File: src/rtl/if_id_if.sv
// Fetch/decode-side bundle of the IF/ID stage: fetch inputs, ID/EX hazard
// inputs, and the pipeline register plus hazard controls driven back out.
interface if_id_if #(
    parameter int unsigned PC_W    = 64,
    parameter int unsigned INSTR_W = 32,
    parameter int unsigned CNT_W   = 16
);
    logic [PC_W-1:0]    pc_in;
    logic [INSTR_W-1:0] instr_in;
    logic               pc_src;
    logic               id_ex_mem_read;
    logic [4:0]         id_ex_rd;
    logic [PC_W-1:0]    if_id_pc;
    logic [INSTR_W-1:0] if_id_instr;
    logic               if_id_valid;
    logic               pc_write;
    logic               ctrl_bubble;
    logic [CNT_W-1:0]   stall_count;

    modport master (
        output pc_in, instr_in, pc_src, id_ex_mem_read, id_ex_rd,
        input  if_id_pc, if_id_instr, if_id_valid, pc_write, ctrl_bubble, stall_count
    );

    modport slave (
        input  pc_in, instr_in, pc_src, id_ex_mem_read, id_ex_rd,
        output if_id_pc, if_id_instr, if_id_valid, pc_write, ctrl_bubble, stall_count
    );
endinterface

File: src/rtl/if_id_stage.sv
// IF/ID pipeline register with load-use hazard detection, branch flush,
// a one-cycle stall FSM and a saturating stall counter.
module if_id_stage #(
    parameter int unsigned PC_W    = 64,
    parameter int unsigned INSTR_W = 32,
    parameter int unsigned CNT_W   = 16
) (
    input  logic     clk,
    input  logic     rst_n,
    if_id_if.slave   bus
);

    localparam int unsigned REG_W = 5;

    typedef enum logic {RUN = 1'b0, STALL = 1'b1} state_t;

    state_t             state_q;
    state_t             state_d;
    logic [PC_W-1:0]    pc_q;
    logic [INSTR_W-1:0] instr_q;
    logic               valid_q;
    logic [CNT_W-1:0]   cnt_q;

    logic [REG_W-1:0]   src1;
    logic [REG_W-1:0]   src2;
    logic               is_stur;
    logic               is_cbz;
    logic               is_b;
    logic               hazard;
    logic               stall;
    logic               pc_write;
    logic               ctrl_bubble;

    // Source-register decode of the instruction held in IF/ID
    always_comb begin
        is_stur = (instr_q[31:21] == 11'b11111000000);
        is_cbz  = (instr_q[31:24] == 8'b10110100);
        is_b    = (instr_q[31:26] == 6'b000101);
        src1    = instr_q[9:5];
        src2    = (is_stur || is_cbz) ? instr_q[4:0] : instr_q[20:16];
        hazard  = valid_q && bus.id_ex_mem_read && !is_b
                  && (bus.id_ex_rd != REG_W'(31))
                  && ((bus.id_ex_rd == src1) || (bus.id_ex_rd == src2));
    end

    always_ff @(posedge clk or negedge rst_n) begin
        if (!rst_n) state_q <= RUN;
        else        state_q <= state_d;
    end

    // A flush always lands in RUN; a stall lasts exactly one cycle
    always_comb begin
        state_d = state_q;
        case (state_q)
            RUN:     if (stall && !bus.pc_src) state_d = STALL;
            STALL:   state_d = RUN;
            default: state_d = RUN;
        endcase
    end

    // Load has already advanced out of ID/EX while in STALL, so no re-detect
    always_comb begin
        stall       = 1'b0;
        pc_write    = 1'b1;
        ctrl_bubble = 1'b0;
        if (state_q == RUN) stall = hazard;
        pc_write    = !stall;
        // Decode sees no bubble request while the stage is held in reset
        ctrl_bubble = rst_n && (stall || !valid_q);
    end

    always_ff @(posedge clk or negedge rst_n) begin
        if (!rst_n) begin
            pc_q    <= '0;
            instr_q <= '0;
            valid_q <= 1'b0;
        end else if (bus.pc_src) begin
            pc_q    <= bus.pc_in;
            instr_q <= '0;
            valid_q <= 1'b0;
        end else if (!stall) begin
            pc_q    <= bus.pc_in;
            instr_q <= bus.instr_in;
            valid_q <= 1'b1;
        end
    end

    always_ff @(posedge clk or negedge rst_n) begin
        if (!rst_n) begin
            cnt_q <= '0;
        end else if (stall && !bus.pc_src && (cnt_q != {CNT_W{1'b1}})) begin
            cnt_q <= cnt_q + CNT_W'(1);
        end
    end

    assign bus.if_id_pc    = pc_q;
    assign bus.if_id_instr = instr_q;
    assign bus.if_id_valid = valid_q;
    assign bus.pc_write    = pc_write;
    assign bus.ctrl_bubble = ctrl_bubble;
    assign bus.stall_count = cnt_q;

endmodule
File: src/flat_wrapper.sv
// flat-port wrapper written by rule: the top's interface ports become plain ports
module if_id_stage_flat 
#(
    parameter int unsigned PC_W    = 64,
    parameter int unsigned INSTR_W = 32,
    parameter int unsigned CNT_W   = 16
)
  (clk, rst_n, bus_pc_in, bus_instr_in, bus_pc_src, bus_id_ex_mem_read, bus_id_ex_rd, bus_if_id_pc, bus_if_id_instr, bus_if_id_valid, bus_pc_write, bus_ctrl_bubble, bus_stall_count);
  if_id_if #(.PC_W(PC_W), .INSTR_W(INSTR_W), .CNT_W(CNT_W)) bus_i ();
  input  logic clk;
  input  logic rst_n;
  input wire logic [$bits(bus_i.pc_in)-1:0] bus_pc_in;
  input wire logic [$bits(bus_i.instr_in)-1:0] bus_instr_in;
  input wire logic [$bits(bus_i.pc_src)-1:0] bus_pc_src;
  input wire logic [$bits(bus_i.id_ex_mem_read)-1:0] bus_id_ex_mem_read;
  input wire logic [$bits(bus_i.id_ex_rd)-1:0] bus_id_ex_rd;
  output wire logic [$bits(bus_i.if_id_pc)-1:0] bus_if_id_pc;
  output wire logic [$bits(bus_i.if_id_instr)-1:0] bus_if_id_instr;
  output wire logic [$bits(bus_i.if_id_valid)-1:0] bus_if_id_valid;
  output wire logic [$bits(bus_i.pc_write)-1:0] bus_pc_write;
  output wire logic [$bits(bus_i.ctrl_bubble)-1:0] bus_ctrl_bubble;
  output wire logic [$bits(bus_i.stall_count)-1:0] bus_stall_count;
  assign bus_i.pc_in = bus_pc_in;
  assign bus_i.instr_in = bus_instr_in;
  assign bus_i.pc_src = bus_pc_src;
  assign bus_i.id_ex_mem_read = bus_id_ex_mem_read;
  assign bus_i.id_ex_rd = bus_id_ex_rd;
  assign bus_if_id_pc = bus_i.if_id_pc;
  assign bus_if_id_instr = bus_i.if_id_instr;
  assign bus_if_id_valid = bus_i.if_id_valid;
  assign bus_pc_write = bus_i.pc_write;
  assign bus_ctrl_bubble = bus_i.ctrl_bubble;
  assign bus_stall_count = bus_i.stall_count;
  if_id_stage #(.PC_W(PC_W), .INSTR_W(INSTR_W), .CNT_W(CNT_W)) u_core (.clk(clk), .rst_n(rst_n), .bus(bus_i));
endmodule
File: config.mk
export PLATFORM = ihp-sg13g2
export DESIGN_NAME = if_id_stage_flat
export DESIGN_NICKNAME = d
export VERILOG_FILES = /design/src/rtl/if_id_if.sv /design/src/rtl/if_id_stage.sv /design/src/flat_wrapper.sv
export SDC_FILE = /design/constraint.sdc
export NUM_CORES = 1
export LEC_CHECK = 0
export BUFFER_PORTS_ARGS = -buffer_cell sg13g2_buf_2
export CORE_MARGIN = 17
export CORE_UTILIZATION = 35
export DETAILED_ROUTE_END_ITERATION = 6
export PLACE_DENSITY = 0.64
export SLEW_MARGIN = 20
export SYNTH_ARGS = -nofsm -noshare
export SYNTH_HDL_FRONTEND = slang
export SYNTH_SLANG_ARGS = --single-unit
export TNS_END_PERCENT = 1
File: constraint.sdc
create_clock -name clk -period 3.03 [get_ports clk]
set_clock_uncertainty 0.1 [all_clocks]
set_input_delay 0.303 -clock clk [delete_from_list [all_inputs] [get_ports clk]]
set_output_delay 0.303 -clock clk [all_outputs]
set_load 0.02 [all_outputs]
## Word level (Yosys, flattened, before mapping)

Cells that the tools add are included.

| word-level totals | value |
|---|---|
| ROM bits | 0 |
| register bits after elaboration | 114 |
| output and inout port bits | 115 |
| bits in writable memories | 0 |
| memories | 0 |
| input bits | 105 |
| latch bits | 0 |
| word-level logic and storage cells | 39 |

| operators by class | value |
|---|---|
| divide/modulo/power cells | 0 |
| bitwise logic cells | 1 |
| reductions and logical operators | 14 |
| equal/unequal tests | 8 |
| shifts and indexed selects | 0 |
| add/subtract/negate cells | 1 |
| magnitude comparators | 0 |
| multiplexer cells | 10 |
| $mul | 0 |

Operator list:

| cell | count |
|---|---|
| $mux 64 | 2 |
| $mux 32 | 2 |
| $add 16x1->16 const B | 1 |
| $ne 16x16->1 const B | 1 |
| $eq 11x11->1 const B | 1 |
| $eq 5x5->1 | 2 |
| $eq 8x8->1 const B | 1 |
| $logic_and 1x1->1 | 7 |
| $eq 6x3->1 const B | 1 |
| $mux 5 | 1 |
| $ne 5x5->1 const B | 1 |
| $logic_not 1->1 | 4 |
| $mux 1 | 4 |
| $logic_or 1x1->1 | 3 |
| $ne 2x2->1 const B | 1 |
| $pmux 1 s2 | 1 |
| $not 1->1 | 1 |

## Logic depth before layout (Yosys ltp)

Gate-level depths: netlist of run 1.

| logic depth | value |
|---|---|
| depth after elaboration | 10 |
| depth in mapped cells | 10 |
| mapped depth without buffers | 8 |

## Worst setup path before layout of run 1

Ideal clock, no wire load.

| timing path | value |
|---|---|
| path type | register to output |
| start | register u_core.instr_q[26] (netlist: u_core.bus.if_id_instr[26]) |
| end | output bus_ctrl_bubble |
| data arrival time | 1579 ps |
| slack | 1048 ps |
| data required time | 2627 ps |
| buffers on the path | 2 |
| cell stages (with the launch flop) | 11 |
| cells stage by stage | dfrbpq_1 -> nand2b_1 -> or4_1 -> a21o_1 -> mux2_1 -> nand3_1 -> a21oi_1 -> buf_1 -> buf_1 -> inv_1 -> a21oi_1 |

| on the way | value |
|---|---|
| word-level cells in the longest chain between the ends | 9 |
| elaborated cells on any way between the ends | 14 |
| those cells by class | 4 x eq/ne; 2 x mux; 8 x reduce/logical |

RTL lines:

| what | line | source |
|---|---|---|
| from (decl) | if_id_stage.sv:20 | `logic [INSTR_W-1:0] instr_q;` |
| from (signal assigned) | if_id_stage.sv:83 | `instr_q <= bus.instr_in;` |
| $eq 11x11->1 / $eq 8x8->1 (equally long branches) | if_id_stage.sv:36, if_id_stage.sv:37 |  |
| $logic_or 1x1->1 | if_id_stage.sv:40 | `src2 = (is_stur \|\| is_cbz) ? instr_q[4:0] : instr_q[20:16];` |
| $mux 5 | if_id_stage.sv:40 |  |
| $eq 5x5->1 | if_id_stage.sv:43 | `&& ((bus.id_ex_rd == src1) \|\| (bus.id_ex_rd == src2));` |
| $logic_or 1x1->1 | if_id_stage.sv:43 |  |
| $logic_and 1x1->1 * | if_id_stage.sv:43 |  |
| $mux 1 * | if_id_stage.sv:66 | `if (state_q == RUN) stall = hazard;` |
| $logic_or 1x1->1 * | if_id_stage.sv:69 | `ctrl_bubble = rst_n && (stall \|\| !valid_q);` |
| $logic_and 1x1->1 * | if_id_stage.sv:69 |  |
| to (decl) | flat_wrapper.sv:21 | `output wire logic [$bits(bus_i.ctrl_bubble)-1:0] bus_ctrl_bubble;` |

Mark *: on every way between the ends. The rest lies on a longest branch, timed or not.

## Worst setup path in the final report of run 1

Ends and elaborated chain as after synthesis.

==> results of run 1 <==
-- kinds of logic after synthesis --
group,after synthesis
multiplexers,67
flip-flops,114
buffers and inverters,26
AND/OR/NAND/NOR,114
XOR/XNOR,23
AO/OA/AOI/OAI,43
-- power breakdown --
part	switching [mW]	total [mW]	internal, mW
Sequential	0.0367	2.13	2.09
Combinational	0.135	0.262	0.127
Clock	0.594	2.17	1.57
-- through the flow --
stage,cell area [um2],hold slack [ns]
2_1_floorplan,8750,0.228
3_3_place_gp,10900,0.184
3_5_place_dp,10900,0.185
4_1_cts,12500,0.00514
5_1_grt,12600,0.00351
6_report,12600,0.0285
-- registers in the layout, summed over array words and instances, names as in the netlist --
signal                  count
u_core.state_q              1
u_core.bus.if_id_pc        64
u_core.bus.stall_count     16
u_core.bus.if_id_instr     32
u_core.bus.if_id_valid      1
-- layer usage --
metal	share of wire	up-vias
Metal5	0	-
Metal4	0.0033	0
Metal3	0.44	24
Metal2	0.55	1726
Metal1	-	2050
-- path summary, 6_finish.rpt --
path	from	end	slack (ns)	cells after the start
worst min-delay path	bus_instr_in[12]	u_core.bus.if_id_instr[12]	0.03	3
max in group asynchronous	rst_n	u_core.bus.if_id_instr[15]	1.99	4
min in group asynchronous	rst_n	u_core.bus.if_id_pc[42]	0.08	1
worst min register to register	u_core.bus.stall_count[3]	u_core.bus.stall_count[3]	0.19	1
worst max register to register	u_core.bus.if_id_instr[26]	u_core.bus.if_id_pc[18]	0.87	10
worst max-delay path	u_core.bus.if_id_instr[26]	bus_ctrl_bubble	0.75	9
-- critical path, delay by kind of cell (launching register included) --
kind                   cells  cell delay, ns
AO/OA/AOI/OAI              3            0.53
AND/OR/NAND/NOR            3            0.41
buffers and inverters      2            0.23
flip-flops                 1            0.21
multiplexers               1            0.15
-- placed cells by master (no fill, tap or decap), types with 3 or more instances in the layout --
cell type / n
buf_2: 222
dfrbpq_1: 114
mux2_1: 67
buf_1: 48
a21oi_1: 38
nand2b_1: 37
nand2_1: 36
buf_8: 33
inv_1: 19
buf_16: 16
xnor2_1: 12
xor2_1: 11
nand4_1: 10
nand3_1: 9
and2_1: 5
nor2b_1: 4
nor2_1: 3
a21o_1: 3
dlygate4sd3_1: 3
-- cell type report --
type	instances	area share
inverters	5	0.00216
multi-input cells	247	0.236
clock buffers	49	0.120
repair buffers	273	0.192
clock inverters	14	0.00606
flip-flops and latches	114	0.444
==> impl_metrics.ini, run 1 <==
[status]
status = finished with violations
violations = fanout limit

[detailed_routing]
vias = 3800
ant_nets = 0
drt-metal2-wl_mm = 11.5
drtIter0Drc = 146
wl_per_cell_um = 29.5
routed-wl-metal4_um = 68
drc_errors = 0
route.metal3.wl_mm = 9.17
totalWireLength_mm = 20.7
avgViaCountPerCell = 5.41
drtPass1Iterations = 4

[clock_network]
cts_buffers = 49
cts_buffer_depth = 3
cts_root_buf = buf_8
clock-sinks = 114
clk_latency_ns = 0.36
tritoncts = done
htreeDepth = 5
postCtsSetupRepairBufs = 0
ctsResizeCount = 0
ctsHoldBuffers = 1
path_clk_slew_ns = 0.02

[global_routing]
use_metal2 = 0.185
track_usage = 0.0749
grt_overflow = 0
gr-usage-metal3 = 0.121
grt_max_degree = 17
antenna_found_initial = 0
grt_pass1_wl_mm = 31.2
grt.busiest_layer = Metal2
grt_pass1_vias = 4290
grt_use_metal4 = 0

[layout]
num_antenna_cells = 0
fillCellCount = 1335
final_cells = 702
drive_gt1_frac = 0.390
synthToLayoutAreaGrowth_pct = 43.7
regArea_um2 = 5580
utilization = 0.515
multiInputGateArea_um2 = 2970
final_nets = 795

[floorplanning]
die_w_um = 192
rows = 41
die_height_um = 192
start_util = 0.358
tap-cell-count = 0
dieArea_um2 = 36900
io_pins = 220
core_um2 = 24400

[yosys]
yosysWarnings = 1
synthCells = 387
yosysTopAreaCell = dfrbpq_1
synthMuxAreaShare = 0.139
ys_seq_area_frac = 0.638
synthTopCellsByArea = dfrbpq_1, mux2_1, a21oi_1, nand2b_1, nand2_1
ys_seq_elements = 114
synth_cell_type_count = 25
synth_fp_nets = 492
synth_common_cells = dfrbpq_1, mux2_1, a21oi_1
avgSynthCellArea_um2 = 22.6
synth_xor_area_frac = 0.0382
syn_area_um2 = 8750
yosysMostFrequentCell = dfrbpq_1
synth_compound_area_frac = 0.0458
synth_top_flop_cell = dfrbpq_1
synth_top_area_frac = 0.638
synth-simple-area-share = 0.117
synth_comb_area_leader = multiplexers

[critical_path]
crit_fanout = 7
cp_slowest_cell = a21oi_1
crit_top_cell = a21oi_1
start_kind = register
crit_chain = nand2b_1 -> or4_1 -> a21o_1 -> mux2_1 -> nand3_1 -> a21oi_1 -> inv_1 -> a21oi_1 -> buf_2
crit_arrival_ns = 1.87
end_kind = output pin
crit_type = reg2out
cp.required_ns = 2.63
critPathMaxStageDelay_ns = 0.26

[sta]
fin_setup_tns_ns = 0
fin_crit_ns = 2.28
slew_violations = 0
max-slew-margin-rel = 0.883
rsz0062_at_grt = no
drv_fanout = 1
worstMarginPinSlew_ns = 0.294
period_share = 0.751
hold_violations = 0
setup_violations = 0
fin_ws_ns = 0.754
max_freq_mhz = 439

[pwr]
ir_drop_mv = 3.25
total_power_mw = 4.56
power.leakage_nw = 846
power_density_nw_per_um2 = 363

[place]
io_buffer_count = 219
post-dp-hpwl_mm = 16.7
dpl.cell_count = 636
gp_congestion = 0.581
place_ws_ns = 0.772

[run]
max_cap_viol_count = 0

[hold_path]
hold_path_class = in2reg
Power figures use the tool's default switching activity.
==> run 2, diff against run 1 <==
clock period = 2.2 ns   (was 3.03 ns; I/O delays follow)
==> run 2 against run 1 <==
  * Core utilization grew 6.5 points
  * Non-clock buffer count is 95 higher
  * Critical path depth up 1
  * Hold slack improved by 0.14 ns
  * Clock-buffer cell count unchanged
  * Sequential power increased by 38%
  * Combinational power rose by 79%
  * Critical endpoint unchanged
  * Die area did not move
  * Final area grew 13%
  * The flow still finishes with violations (fanout limit)
  * Highest routed layer unchanged
  * Sequential share of layout area down 5.0 points
  * Wire length up 8.5%
==> impl_metrics.ini, run 2 (synthesis gave the netlist of run 1 again) <==
[floorplanning]
io_pins = 220
rows = 41
tap-cell-count = 0
core_um2 = 24400
die_w_um = 192
start_util = 0.358
die_height_um = 192
dieArea_um2 = 36900

[sta]
setup_violations = 0
max-slew-margin-rel = 0.906
slew_violations = 0
rsz0062_at_grt = no
fin_ws_ns = 0.129
max_freq_mhz = 483
hold_violations = 0
fin_crit_ns = 2.07
fin_setup_tns_ns = 0
drv_fanout = 1
worstMarginPinSlew_ns = 0.236
period_share = 0.941

[layout]
final_cells = 797
multiInputGateArea_um2 = 2980
final_common_cell = buf_2
fillCellCount = 1197
synthToLayoutAreaGrowth_pct = 62.0
final_nets = 890
regArea_um2 = 5580
num_antenna_cells = 0
drive_gt1_frac = 0.349
layout_common_cells = buf_2, dfrbpq_1, dlygate4sd3_1
largest_reg_flops = 64

[clock_network]
clk_latency_ns = 0.37
cts_root_buf = buf_8
tritoncts = done
clock-sinks = 114
htreeDepth = 5
path_clk_slew_ns = 0.02
cts_buffer_depth = 3
cts_buffers = 49

[pwr]
p_int_mw = 5.32
combinationalPowerShare = 0.073
ir_drop_mv = 29.5
power.net_switching_mw = 1.10
power.leakage_nw = 785
power_density_nw_per_um2 = 453
p_sw_frac = 0.171
clkPwrFrac = 0.470
total_power_mw = 6.42
seqPwrFrac = 0.457

[critical_path]
crit_arrival_ns = 1.75
crit_type = reg2out
cp.required_ns = 1.88
ff2ff_path_depth = 11
crit_start = u_core.bus.if_id_instr[26]
start_kind = register
crit_fanout = 5
r2r-start = u_core.bus.if_id_instr[26]
end_kind = output pin

[run]
max_cap_viol_count = 0

[detailed_routing]
vias = 4236
avgViaCountPerCell = 5.31
drtPass1Iterations = 4
totalWireLength_mm = 22.5
routed-wl-metal4_um = 354
drt-metal2-wl_mm = 12.5
drc_errors = 0
ant_nets = 0
wl_per_cell_um = 28.2
routed.top_layer = Metal4
drtIter0Drc = 195
route.metal3.wl_mm = 9.59

[place]
post-dp-hpwl_mm = 16.6
gp_congestion = 0.594
place_ws_ns = 0.266
dpl.cell_count = 636
io_buffer_count = 219

[status]
status = finished with violations
violations = fanout limit

[global_routing]
antenna_found_initial = 0
track_usage = 0.0818
grt_pass1_wl_mm = 34.0
grt_pass1_vias = 4742
grt_max_degree = 17
grt_overflow = 0

[hold_path]
hold_path_class = in2async
## run 2: path summary, 6_finish.rpt
path,endpoint,slack (ns)
min in group clk,u_core.bus.if_id_instr[11],0.19
max in group asynchronous,u_core.bus.if_id_pc[13],1.33
hold reg to reg,u_core.bus.if_id_instr[11],0.19
setup / recovery,bus_ctrl_bubble,0.13
hold / removal,u_core.bus.if_id_pc[61],0.17
setup reg to reg,u_core.bus.if_id_pc[38],0.15
## run 2: per-layer routing
layer,up-vias,GRT usage
Metal5,-,0
Metal4,0,0.00169
Metal2,1947,0.204
Metal3,54,0.130
Metal1,2235,-
## run 2: cell type report
type / instances / share of cell area
Inverter: 5 / 0.00192
Timing Repair Buffer: 368 / 0.282
Clock buffer: 49 / 0.106
Sequential cell: 114 / 0.394
Multi-Input combinational cell: 247 / 0.210
Clock inverter: 14 / 0.00538
## run 2: stage by stage
| step | hold WS (ns) | utilization | cell area, um2 |
|---|---|---|---|
| final | 0.167 | 0.581 | 14200 |
| after CTS | 0.155 | 0.580 | 14100 |
| after floorplan | 0.217 | - | 8750 |
| after detailed placement | 0.188 | 0.450 | 11000 |
| after global routing | 0.179 | 0.581 | 14200 |
| after global placement | 0.181 | 0.450 | 11000 |
## run 2: critical path, cell delays in order, from the launching register on
cell,delay (ns)
dfrbpq_1,0.20
nand2b_1,0.10
or4_1,0.20
a21o_1,0.16
mux2_1,0.15
nand3_1,0.12
a21oi_2,0.13
buf_8,0.11
inv_1,0.04
a21oi_1,0.08
buf_2,0.11
## run 2: power groups by stage
stage	registers, mW	logic (mW)	clock network, mW
finish	2.93	0.470	3.01
global route	2.95	0.502	3.16
CTS	2.94	0.470	3.04
detailed placement	2.95	0.363	0
global placement	2.95	0.359	0
floorplan	3.00	0.0912	0
## run 2: timing repair
action                                  in CTS  in global routing
hold buffers                                97                  0
setup buffers                                0                  1
endpoints found under the hold margin       97                  0
endpoints found under the setup margin       0                  2
resized for setup                            0                  3
==> run 3, diff against run 2 <==
CORE_UTILIZATION = 25   (was 35)
HOLD_SLACK_MARGIN = 0.02   (was unset)
PLACE_DENSITY = 0.5   (was 0.64)
==> run 3 against run 2 <==
  * The flow still finishes with violations (fanout limit)
  * Wire length grew 1.7%
  * Flip-flop and latch count is the same
  * Final area grew 0.99%
  * Setup slack gained 0.033 ns
  * Maximum frequency grew 1.6%
  * Critical endpoint is now u_core.bus.if_id_instr[11]
==> impl_metrics.ini, run 3 (synthesis gave the netlist of run 1 again) <==
[floorplanning]
die_height_um = 221
io_pins = 220
dieArea_um2 = 48900
rows = 48
core_um2 = 33900
die_w_um = 221
tap-cell-count = 0
start_util = 0.258

[critical_path]
crit_arrival_ns = 2.18
rrSetupSlack_ns = 0.16
cp.required_ns = 2.34
cp_slowest_cell = dlygate4sd3_1
r2r_end = u_core.bus.if_id_instr[11]
critPathMaxStageDelay_ns = 0.39
crit_type = reg2reg
crit_top_cell = nand2b_1
end_kind = register
crit_fanout = 8
r2r-start = u_core.bus.if_id_instr[26]
start_kind = register
ff2ff_path_depth = 11
crit_chain = nand2b_1 -> or4_1 -> a21o_1 -> mux2_1 -> nand3_1 -> a21oi_2 -> buf_4 -> buf_8 -> nand2b_1 -> a21oi_1 -> dlygate4sd3_1

[detailed_routing]
drc_errors = 0
drtIter0Drc = 145
drt-metal2-wl_mm = 12.3
wl_per_cell_um = 28.4
routed-wl-metal4_um = 112
totalWireLength_mm = 22.8
ant_nets = 0
route.metal3.wl_mm = 10.4
vias = 4243
drtPass1Iterations = 4
avgViaCountPerCell = 5.27

[pwr]
ir_drop_mv = 5.44
power.leakage_nw = 1360
power_density_nw_per_um2 = 447

[global_routing]
grt_overflow = 0
track_usage = 0.0624
grt_max_degree = 17
grt_pass1_wl_mm = 34.9
grt_pass1_vias = 4825
antenna_found_initial = 0

[clock_network]
cts_buffers = 49
path_clk_slew_ns = 0.02
htreeDepth = 5
clock-sinks = 114
tritoncts = done
clk_latency_ns = 0.36
cts_root_buf = buf_8
cts_buffer_depth = 3

[sta]
rsz0062_at_grt = no
hold_violations = 0
setup_violations = 0
slew_violations = 0
fin_setup_tns_ns = 0
period_share = 0.926
fin_ws_ns = 0.163
drv_fanout = 1
max-slew-margin-rel = 0.906
max_freq_mhz = 491
worstMarginPinSlew_ns = 0.236
fin_crit_ns = 2.04
worst_hold_slack_ns = 0.195

[layout]
final_area_um2 = 14300
synthToLayoutAreaGrowth_pct = 63.6
num_antenna_cells = 0
drive_gt1_frac = 0.349
final_nets = 898
final_common_cell = buf_2
layout_common_cells = buf_2, dfrbpq_1, dlygate4sd3_1
largest_reg_flops = 64

[place]
gp_congestion = 0.575
post-dp-hpwl_mm = 17.5
place_ws_ns = 0.186
placed_area_um2 = 11000
io_buffer_count = 219

[hold_path]
hold_end = u_core.bus.stall_count[5]
holdPathStages = 1
hold_path_class = reg2reg
hold_start = u_core.bus.stall_count[5]

[status]
status = finished with violations
violations = fanout limit

[run]
max_cap_viol_count = 0
-- run 3: per-layer routing --
layer	vias to the layer above	share of wire	track usage
Metal5	-	0	0
Metal4	0	0.0049	0
Metal3	25	0.46	0.103
Metal2	1971	0.54	0.151
Metal1	2247	-	-
-- run 3: worst max-delay path by stage --
stage                                          start                          to  slack (ns)
after floorplan           u_core.bus.if_id_instr[26]             bus_ctrl_bubble        0.30
after global placement               bus_id_ex_rd[3]     u_core.bus.if_id_pc[32]        0.23
after detailed placement  u_core.bus.if_id_instr[26]     u_core.bus.if_id_pc[35]        0.19
after CTS                 u_core.bus.if_id_instr[26]             bus_ctrl_bubble        0.09
after global routing      u_core.bus.if_id_instr[26]     u_core.bus.if_id_pc[56]        0.02
final                     u_core.bus.if_id_instr[26]  u_core.bus.if_id_instr[11]        0.16
-- run 3: final cells by class --
cell class	instances	area (um2)
Clock inverter	14	76.2
Timing Repair Buffer	376	4140
Fill cell	1986	19600
Sequential cell	114	5580
Clock buffer	49	1500
Inverter	5	27.2
Multi-Input combinational cell	247	2980
-- run 3: repair_timing --
action	4_1_cts	5_1_grt
hold buffers	102	0
resized for setup	1	0
endpoints found under the hold margin	98	0
pin swaps	0	1
setup endpoints to repair	1	6
setup buffers	0	2
-- run 3: worst max-delay path: cells and delay by family, from the launching register on --
family,cells,cell delay [ns]
AO/OA/AOI/OAI,3,0.35
buffers and inverters,3,0.63
flip-flops,1,0.20
multiplexers,1,0.16
AND/OR/NAND/NOR,4,0.49
-- run 3: where the power goes --
| part | total [mW] | internal [mW] | switching, mW |
|---|---|---|---|
| combinational | 0.479 | 0.273 | 0.206 |
| clock | 2.99 | 2.17 | 0.823 |
| sequential | 2.93 | 2.88 | 0.0496 |
-- run 3: metrics by stage --
stage                      util  instances  total power, mW
after floorplan               -        387             3.09
after global placement    0.326        638             3.31
after detailed placement  0.326        638             3.32
after CTS                 0.422        803             6.46
after global routing      0.422        805             6.62
final                     0.422        805             6.40
